`src/rtl/trace_packetizer.sv`:
```
// Purpose : turns filtered RAM-bus events into 2-bit-typed trace packets (addr/read/write/timestamp).
// Latency : 1 cycle from the qualifying bus_strobe to packet_valid.
// Backpressure: one-entry output register; a packet arriving while valid && !ready is dropped and counted.
//
// Ports:
//   mclk, reset_n                   clock, asynchronous active-low reset
//   config_addr/data/strobe         write-only config bus (flags, latencies, window lo/hi)
//   bus_strobe                      one sampled RAM clock; all bus_* qualifiers valid with it
//   bus_addr_latch/read/write       ADV / read / write cycle qualifiers
//   bus_a, bus_d, bus_nd, bus_ublb  latched address, posedge data, negedge data, byte lanes
//   packet_valid/ready/type/payload valid-ready packet output
//   burst_cycle, drop_count         current burst beat, saturating count of dropped packets
module trace_packetizer #(
   parameter int          ADDR_W     = 23,
   parameter int          DATA_W     = 16,
   parameter int          TS_W       = 23,
   parameter int          TS_SHORT_W = 5,
   parameter logic [15:0] CFG_BASE   = 16'h0001
) (
   input  logic              mclk,
   input  logic              reset_n,
   input  logic [15:0]       config_addr,
   input  logic [15:0]       config_data,
   input  logic              config_strobe,
   input  logic              bus_strobe,
   input  logic              bus_addr_latch,
   input  logic              bus_read,
   input  logic              bus_write,
   input  logic [ADDR_W-1:0] bus_a,
   input  logic [DATA_W-1:0] bus_d,
   input  logic [DATA_W-1:0] bus_nd,
   input  logic [1:0]        bus_ublb,
   output logic              packet_valid,
   input  logic              packet_ready,
   output logic [1:0]        packet_type,
   output logic [ADDR_W-1:0] packet_payload,
   output logic [7:0]        burst_cycle,
   output logic [15:0]       drop_count
);

   if (TS_SHORT_W + 2 + DATA_W != ADDR_W) begin : g_bad_widths
      $error("trace_packetizer: TS_SHORT_W+2+DATA_W must equal ADDR_W");
   end

   localparam logic [TS_W-1:0] TS5_MAX = {{(TS_W-TS_SHORT_W){1'b0}}, {TS_SHORT_W{1'b1}}};

   localparam logic [1:0] T_ADDR  = 2'b00;
   localparam logic [1:0] T_READ  = 2'b01;
   localparam logic [1:0] T_WRITE = 2'b10;
   localparam logic [1:0] T_SYNC  = 2'b11;

   logic [2:0]        flags;
   logic [3:0]        rlat, wlat;
   logic [15:0]       win_lo, win_hi;
   logic              in_win;
   logic [TS_W-1:0]   ts, ts_nxt, ts5_ext;
   logic [15:0]       win_top;
   logic              win_now, trace_any;
   logic [3:0]        rlat_eff, wlat_eff;
   logic              rd_due, wr_due;
   logic              addr_hit, wr_hit, rd_hit, sync_hit;
   logic              pkt_gen;
   logic [1:0]        pkt_type_nxt;
   logic [ADDR_W-1:0] pkt_pay_nxt;
   logic              unused_cfg;

   assign unused_cfg = ^config_data[15:8];

   // ---------------- config registers ----------------
   always_ff @(posedge mclk or negedge reset_n) begin
      if (!reset_n) begin
         flags  <= 3'd0;
         rlat   <= 4'd4;
         wlat   <= 4'd3;
         win_lo <= 16'h0000;
         win_hi <= 16'hFFFF;
      end else if (config_strobe) begin
         if (config_addr == CFG_BASE)          flags  <= config_data[2:0];
         if (config_addr == CFG_BASE + 16'd1) begin
            rlat <= config_data[3:0];
            wlat <= config_data[7:4];
         end
         if (config_addr == CFG_BASE + 16'd2)  win_lo <= config_data;
         if (config_addr == CFG_BASE + 16'd3)  win_hi <= config_data;
      end
   end

   // ---------------- packet decision ----------------
   assign trace_any = flags[0] | flags[1];
   assign win_top   = bus_a[ADDR_W-1 -: 16];
   assign win_now   = !flags[2] || ((win_top >= win_lo) && (win_top <= win_hi));
   // Zero latency behaves like one: the first data beat is always traceable.
   assign rlat_eff  = (rlat == 4'd0) ? 4'd1 : rlat;
   assign wlat_eff  = (wlat == 4'd0) ? 4'd1 : wlat;
   assign rd_due    = burst_cycle >= (8'(rlat_eff) - 8'd1);
   assign wr_due    = burst_cycle >= (8'(wlat_eff) - 8'd1);
   assign ts5_ext   = (ts > TS5_MAX) ? TS5_MAX : ts;

   assign addr_hit = trace_any && bus_addr_latch && win_now;
   assign wr_hit   = flags[1] && bus_write && in_win && wr_due;
   assign rd_hit   = flags[0] && bus_read && in_win && rd_due;
   // Sync when the short field could not carry the full delta, or before the MSB wraps.
   assign sync_hit = trace_any && (((burst_cycle == 8'd1) && (ts != ts5_ext)) || ts[TS_W-1]);

   always_comb begin
      pkt_gen      = 1'b0;
      pkt_type_nxt = T_ADDR;
      pkt_pay_nxt  = '0;
      ts_nxt       = ts;
      if (bus_strobe) begin
         ts_nxt = ts + TS_W'(1);
         if (addr_hit) begin
            pkt_gen     = 1'b1;
            pkt_pay_nxt = bus_a;
         end else if (wr_hit) begin
            pkt_gen      = 1'b1;
            pkt_type_nxt = T_WRITE;
            pkt_pay_nxt  = {ts5_ext[TS_SHORT_W-1:0], bus_ublb, bus_d};
            ts_nxt       = ts - ts5_ext;
         end else if (rd_hit) begin
            pkt_gen      = 1'b1;
            pkt_type_nxt = T_READ;
            pkt_pay_nxt  = {ts5_ext[TS_SHORT_W-1:0], bus_ublb, bus_nd};
            ts_nxt       = ts - ts5_ext;
         end else if (sync_hit) begin
            pkt_gen      = 1'b1;
            pkt_type_nxt = T_SYNC;
            pkt_pay_nxt  = ADDR_W'(ts);
            ts_nxt       = '0;
         end
      end
   end

   // ---------------- burst / window / timestamp state ----------------
   always_ff @(posedge mclk or negedge reset_n) begin
      if (!reset_n) begin
         ts          <= '0;
         burst_cycle <= 8'd0;
         in_win      <= 1'b1;
      end else if (bus_strobe) begin
         ts <= ts_nxt;
         if (bus_addr_latch) begin
            burst_cycle <= 8'd0;
            in_win      <= win_now;
         end else if ((bus_read || bus_write) && (burst_cycle != 8'hFF)) begin
            burst_cycle <= burst_cycle + 8'd1;
         end
      end
   end

   // ---------------- output register ----------------
   always_ff @(posedge mclk or negedge reset_n) begin
      if (!reset_n) begin
         packet_valid   <= 1'b0;
         packet_type    <= 2'b00;
         packet_payload <= '0;
         drop_count     <= 16'd0;
      end else if (pkt_gen && (!packet_valid || packet_ready)) begin
         packet_valid   <= 1'b1;
         packet_type    <= pkt_type_nxt;
         packet_payload <= pkt_pay_nxt;
      end else begin
         if (packet_ready) packet_valid <= 1'b0;
         // Reaching here with pkt_gen set means the register is full and stalled.
         if (pkt_gen && (drop_count != 16'hFFFF)) drop_count <= drop_count + 16'd1;
      end
   end

endmodule
```
`config.mk`:
```
export PLATFORM = asap7
export DESIGN_NAME = trace_packetizer
export DESIGN_NICKNAME = d
export VERILOG_FILES = /design/src/rtl/trace_packetizer.sv
export SDC_FILE = /design/constraint.sdc
export NUM_CORES = 1
export LEC_CHECK = 0
export ABC_AREA = 1
export BUFFER_PORTS_ARGS = -buffer_cell BUFx4_ASAP7_75t_R
export CAP_MARGIN = 10
export CORE_AREA = 2 2 17.8 18
export CORNER = TC
export CTS_CLUSTER_DIAMETER = 10
export CTS_CLUSTER_SIZE = 20
export DETAILED_ROUTE_END_ITERATION = 8
export DIE_AREA = 0 0 19.8 20
export GPL_TIMING_DRIVEN = 0
export PLACE_DENSITY_LB_ADDON = 0.15
export SLEW_MARGIN = 15
export SYNTH_ARGS = -nofsm -noshare
export SYNTH_HDL_FRONTEND = slang
export SYNTH_SLANG_ARGS = --single-unit
```
`constraint.sdc`:
```
# times in ps, capacitances in fF
create_clock -name mclk -period 520 [get_ports mclk]
set_input_delay 26 -clock mclk [delete_from_list [all_inputs] [get_ports mclk]]
set_output_delay 26 -clock mclk [all_outputs]
set_load 5 [all_outputs]
```
== Word-level counts from Yosys, hierarchy flattened ==
Index checks and enable logic that the tools add are counted.

* Register bits after elaboration: 117
* Logic and storage cells: 90
* Input port bits: 97

* Bitwise logic cells: 2
* Eq/ne operators: 8
* Magnitude comparators: 5
* Add/sub/neg operators: 6
* Multiplexer cells: 26
* Reductions and logical operators: 31

{| class="wikitable"
|+ Operators with widths
! kind !! number
|-
| 2-to-1 mux 23 bit || 10
|-
| equality test 16 x 2 -> 1 bit (second input constant) || 2
|-
| adder 23 x 1 -> 23 bit (second input constant) || 1
|-
| > comparator 23 x 5 -> 1 bit (second input constant) || 1
|-
| != test 23 bit || 1
|-
| subtractor 23 bit || 1
|-
| adder 16 x 1 -> 16 bit (second input constant) || 1
|-
| equality test 16 x 1 -> 1 bit (second input constant) || 1
|-
| equality test 16 x 3 -> 1 bit (second input constant) || 1
|-
| >= comparator 16 bit || 1
|-
| >= comparator 8 bit || 2
|-
| <= comparator 16 bit || 1
|-
| 2-to-1 mux 8 bit || 2
|-
| != test 16 bit (second input constant) || 1
|-
| logical AND 1 bit || 14
|-
| AND reduction 2 bit || 7
|-
| 2-to-1 mux 2 bit || 5
|-
| subtractor 4 x 1 -> 5 bit (second input constant) || 2
|-
| adder 8 x 1 -> 8 bit (second input constant) || 1
|-
| equality test 8 x 1 -> 1 bit (second input constant) || 1
|-
| logical NOT 4 bit || 2
|-
| 2-to-1 mux 4 bit || 2
|-
| != test 8 bit (second input constant) || 1
|-
| 2-to-1 mux 1 bit || 7
|-
| 5 further kinds || 10
|}

== Logic depth before layout (Yosys ltp) ==
Gate-level depths: netlist of the first run.

* Word-level depth: 14
* Gate-level depth with buffers: 15
* Gate-level depth less buffers: 14

== Worst setup path after synthesis of the first run ==
No wires, ideal clock.

* Path kind: reg-to-reg
* Start: register burst_cycle[1]
* End: register packet_payload[10]
* Stages on the path, launching flop included: 14
* Arrival: 363.6 ps
* Path slack: 132.6 ps
* Data required time: 496.2 ps
* Period minus slack after synthesis: 387.4 ps
* Cell sequence: DFFASRHQNx1 > INVx3 > NAND2x1 > NOR2x1 > AOI21x1 > OAI21x1 > BUFx6f > NAND2x2 > NAND2x2 > NOR2x2 > AOI21x1 > NAND2x2 > BUFx12f > OAI21x1

* Word-level cells in the longest chain between the ends: 10
* Elaborated cells between the ends (all ways): 19
* Those cells by class: order compare (2); eq/ne (1); mux (10); reduce/logical (6)

{| class="wikitable"
|+ Ends and longest elaborated chain
! item !! line !! source
|-
| start, declared || 37 || <nowiki>output logic [7:0] burst_cycle,</nowiki>
|-
| start signal, assigned || 146 || <nowiki>burst_cycle <= burst_cycle + 8'd1;</nowiki>
|-
| parallel branches: the longest is 10 deep, another holds >= comparator 8 bit || - ||
|-
| end signal, assigned || 161 || <nowiki>packet_payload <= pkt_pay_nxt;</nowiki>
|-
| end, declared || 36 || <nowiki>output logic [ADDR_W-1:0] packet_payload,</nowiki>
|}

Several ways; the timed one is not identified.
A chain may end at the register's enable or synchronous reset.

== Worst setup path after layout of the first run ==
* Start: register burst_cycle[1]
* End: register packet_payload[6]

The elaborated chain is that of the path after synthesis.

==> results of run 1 <==
==> worst paths after layout <==
kind | to | slack, ps
worst max register to register | packet_payload[6] | 103
max in group asynchronous | wlat[1] | 399
worst min register to register | drop_count[15] | 58
worst min-delay path | drop_count[0] | -0.3
min in group asynchronous | win_lo[8] | 15
worst max-delay path | packet_payload[6] | 103
==> placed cells by master (no fill, tap or decap), drive strengths merged, types with 2 or more instances in the layout <==
master	count
AND2	46
AND3	14
AND4	5
AND5	2
AO21	45
AOI21	91
BUF	289
CKINVDC	4
DFFASRHQN	117
INV	170
NAND2	136
NAND3	28
NOR2	174
NOR3	9
OA21	12
OAI21	171
OR2	4
OR3	10
OR4	7
OR5	5
TIEHI	117
XNOR2	21
XOR2	44
==> repair_timing <==
action / in CTS / in global routing
hold buffers: 60 / 10
hold endpoints to repair: 107 / 15
gates resized for setup: 0 / 0
==> logic make-up after synthesis <==
kind of cell | share of synthesized area
xor+xnor | 0.0719
compound gates | 0.247
simple gates | 0.292
other cells | 0.000299
flops | 0.303
buf+inv | 0.0861
==> power groups by stage <==
stage          clock network, mW  registers (mW)  logic, mW
3_3_place_gp                   0           0.259      0.300
2_1_floorplan                  0           0.255      0.251
6_report                   0.303           0.254      0.316
4_1_cts                    0.304           0.254      0.314
5_1_grt                    0.314           0.255      0.330
3_5_place_dp                   0           0.259      0.305
==> worst max-delay path: stages (launching register included) <==
cell         delay [ps]
DFFASRHQNx1          79
INVx3                26
NAND2x1              13
NOR2x1               14
AOI21x1              14
OAI21x1              18
BUFx6f               28
NAND2x2              21
NAND2x2              28
NOR2x2               21
AOI21x1              37
NAND2x2              39
BUFx12f              33
OAI21x1              13
==> per-layer routing <==
metal / GRT usage / wire, um / vias up
M6: 0 / 0 / 0
M1: - / - / 4283
M4: 0.0281 / 337 / 95
M3: 0.207 / 1670 / 637
M7: 0 / 0 / -
M2: 0.224 / 1160 / 6000
M5: 0.0253 / 114 / 0
==> per-stage QoR <==
stage               hold WS [ps]  instance area, sq um
global placement            57.5                   169
floorplan                 -0.668                   151
detailed placement          42.2                   170
global route              0.0165                   181
finish                    -0.344                   181
CTS                        0.930                   181
==> final cells by class <==
class / count / share of cell area
Multi-Input combinational cell: 827 / 0.493
Sequential cell: 117 / 0.245
Timing Repair Buffer: 214 / 0.113
Inverter: 161 / 0.0404
Buffer: 56 / 0.0291
Tie cell: 117 / 0.0282
Clock buffer: 19 / 0.0207
Tap cell: 116 / 0.0186
Clock inverter: 13 / 0.0123
==> state kept, by name, summed over array words and instances (netlist names) <==
name,cells
burst_cycle,8
drop_count,16
flags,3
in_win,1
packet_payload,23
packet_type,2
packet_valid,1
rlat,4
ts,23
win_hi,16
win_lo,16
wlat,4
==> metrics.txt, run 1 <==
r2r worst-path depth=13; chip width=19.8 um; CTS Buf Count=17; # DRC=0; Final Util=0.737; first-pass GRT wire length=5.15 mm; worst hold start=bus_strobe; max-cap viol count=0; Leak=164 nW; Clk Latency, worst-skew pair=89 ps; FILL cells=1303; sequential share of the synthesized area=0.303; fin crit share=0.801; Yosys warning count=1; clock slew at reported path FFs=17 ps; initial core utilization=0.595; endpoints failing setup=0; critical path arrival=479 ps; wire per inst=2.00 um; power share of the clock group=0.347; vias=11000; Die Y=20 um; ys flop type=DFFASRHQNx1; cells after synthesis=1162; die area=396 sq um; Core ar.=246 sq um; Internal=0.528 mW; Synth area leaders=DFFASRHQNx1 (30%), OAI21x1 (14%), NOR2x1 (9.9%); Post-synth ARST share=1.00; failing checks=hold timing; Final Critical Period=417 ps; io pins=147; Post-Syn Area=146 sq um; R2R Path Start=burst_cycle[1]; CP Max Fanout=10; status=finished with violations; most common cell in the synthesized netlist=OAI21x1; pwr dens=4820 nW/um^2; Comb power frac=0.362; number of global-route vias before repair=10000; switching power=0.346 mW; register area=44.4 sq um; Fin. Hold Viols=1; Via density=6.72; top-area cell type share of the netlist area=0.303; Final HPWL DP=2.65 mm; Rows=58; setup bufs post-CTS=0; Clk Tree Root Cell=BUFx4; Netlist cell types=37; 1st-pass router iterations=4; CP Capture Type=register; relative max-transition margin=0.604; layout cell share with drive strength beyond 1=0.299; sw frac=0.396; f_max=2400 MHz; worst slew pin tran=127 ps; Pwr Total=0.874 mW; top cells by instance count after synthesis=OAI21x1 (171), NOR2x1 (166), INVx1 (148); CP Launch Type=register; clk sinks=117; Total GRT Usage=0.0997; post-route setup slack=103 ps; worst hold path class=in2reg; Worst Skew=10.5 ps; post-route ant nets=0; Setup TNS=0 ps; area of the multi-input gates=89.4 sq um; Place WS=104 ps; final slew viol count=0; Nets=1608; Worst Hold Depth=4; IO Port Bufs=141; total gr overflow=0; Flop pwr share=0.291; starting DRC count in detailed routing=170; RSZ-0062 raised after global routing=no; final non-filler cell total=1640; Detailed Route WL=3.29 mm; area leader, netlist=DFFASRHQNx1; clock buffer depth=2; critical path required time=582 ps; largest net degree at the start of global routing=40; htree depth=4; CTS tree=done; RePlAce Congestion=0.589; Hold WS=-0.344 ps; Avg Cell Area, Syn=0.126 sq um; Synth-to-Final Area Change=23.9%; Setup CP Type=reg2reg; Critical path origin=burst_cycle[1]; n_diodes=0; worst vdd ir=0.00290 V; Placed Instances=1538; flops & latches, synth=117
Power figures use the tool's default switching activity.
==> inputs of run 2 (changes only) <==
- CORE_AREA: 2 2 17.8 18 -> 2 2 18.6 18.8
- DIE_AREA: 0 0 19.8 20 -> 0 0 20.6 20.8
- clock period: 520 -> 380 ps (I/O delays scaled with it)
==> run 2 against run 1 <==
Compared with the run above:
- the flow now finishes without violations
- count of clock-buffer cells in the layout is 2 higher
- flip-flop and latch count unchanged
- hold slack improved by 2.2 ps
- global-route usage fell by 0.23 points
- register-to-register slack worse by 94 ps
- die area increased by 8.2%
- combinational power up 45%
- routed wire length is 5.6% higher
- sequential share of layout area fell by 1.1 points
- fmax increased by 12%
- sequential power rose by 35%
- critical path type unchanged
- largest cell class unchanged
==> metrics.txt, run 2 (synthesized netlist as in run 1, its figures left out) <==
vias=11300; area of the multi-input gates=89.9 sq um; Core ar.=272 sq um; Final Critical Period=371 ps; Placed Area=170 sq um; worst slew pin tran=130 ps; WHS Endpoint=packet_payload[3]; Synth-to-Final Area Change=29.6%; number of global-route vias before repair=10500; post-route setup slack=9.32 ps; Clk Latency, worst-skew pair=86 ps; commonest non-fill, non-tap cell in the layout=OAI21x1; crit-path cells=NOR3x1 -> NAND3x1 -> NOR3x1 -> NAND3x1 -> NOR2x1 -> NAND2x1 -> NOR2x2 -> XOR2x2 -> NAND2x1 -> AOI21x1; Nets=1687; Fin. Hold Viols=0; Via density=6.58; Internal=0.744 mW; chip width=20.6 um; fin crit share=0.975; reg2reg end=ts[21]; Clk Tree Root Cell=BUFx4; Final Cell Area=190 sq um; RePlAce Congestion=0.569; clock buffer depth=2; io pins=147; Worst Hold Depth=5; Worst Skew=7.13 ps; Slowest-stage cell, CP=DFFASRHQNx1; R2R setup slack=9 ps; register area=44.4 sq um; wire per inst=2.01 um; endpoints failing setup=0; biggest cell delay along the critical path=70 ps; Flop pwr share=0.282; first-pass GRT wire length=5.43 mm; Hold WS=1.85 ps; htree depth=4; most frequent cells in the layout=OAI21x1 (171), NOR2x1 (163), INVx1 (144); r2r worst-path depth=10; total gr overflow=0; Setup CP Type=reg2reg; Pwr Total=1.22 mW; starting DRC count in detailed routing=169; Final Util=0.697; CP Capture Type=register; relative max-transition margin=0.593; sw frac=0.389; critical path required time=442 ps; pwr dens=6420 nW/um^2; Setup TNS=0 ps; Leak=183 nW; status=complete, no violations; Detailed Route WL=3.47 mm; top flop regs=packet_payload x23, ts x23; initial core utilization=0.538; max-cap viol count=0; final non-filler cell total=1725; Final HPWL DP=2.68 mm; final slew viol count=0; 1st-pass router iterations=4; # DRC=0; n_diodes=0; switching power=0.474 mW; Place WS=-31.9 ps; largest net degree at the start of global routing=46; clk sinks=117; RSZ-0062 raised after global routing=yes; f_max=2700 MHz; Comb power frac=0.376; worst hold start=bus_a[3]; post-route ant nets=0; die area=428 sq um; worst vdd ir=0.00507 V; R2R Path Start=ts[2]; IO Port Bufs=141; FILL cells=1475; CTS tree=done; Placed Instances=1543; Rows=61; CTS Buf Count=17; CP Launch Type=register; Total GRT Usage=0.0974; critical path arrival=433 ps; worst hold path class=in2reg; power share of the clock group=0.342; Die Y=20.8 um; layout cell share with drive strength beyond 1=0.340; clock slew at reported path FFs=16 ps; CP Max Fanout=4
run 2: power groups by stage:
stage	clock (mW)	sequential, mW	combinational (mW)
after floorplan	0	0.349	0.344
after global placement	0	0.354	0.411
after detailed placement	0	0.354	0.418
after CTS	0.420	0.344	0.443
after global routing	0.435	0.345	0.476
final	0.417	0.343	0.458
run 2: worst max path at each step:
stage,start,endpoint,slack [ps],cells after the start
floorplan,burst_cycle[1],packet_payload[10],-0.4,13
global placement,burst_cycle[4],packet_payload[2],-31,13
detailed placement,burst_cycle[4],packet_payload[2],-32,13
CTS,burst_cycle[1],packet_payload[15],0.7,13
global route,win_hi[13],packet_payload[0],-4,15
finish,ts[2],ts[21],9,10
run 2: cell type report:
type | instances | area share
Tap cell | 122 | 0.0187
Clock inverter | 11 | 0.00891
Multi-Input combinational cell | 827 | 0.474
Timing Repair Buffer | 295 | 0.146
Sequential cell | 117 | 0.234
Clock buffer | 21 | 0.0216
Buffer | 54 | 0.0312
Tie cell | 117 | 0.0270
Inverter | 161 | 0.0390
run 2: per-layer routing:
metal | track usage | wire length (um)
M2 | 0.218 | 1260
M3 | 0.206 | 1770
M4 | 0.0214 | 299
M5 | 0.0269 | 132
M6 | 0 | 0
M7 | 0 | 0
run 2: what timing repair did:
item	in CTS	in global routing
endpoints found under the setup margin	60	47
setup buffers	30	26
gates cloned	3	0
hold buffers	91	2
pin swaps	13	10
gates resized for setup	20	20
endpoints found under the hold margin	103	2
run 2: critical path, delay by kind of cell, from the launching register on:
kind / cells / cell delay [ps]
AOI/OAI and AO/OA: 1 / 12
DFF: 1 / 70
xor gates and xnor gates: 1 / 40
and+or+nand+nor: 8 / 225
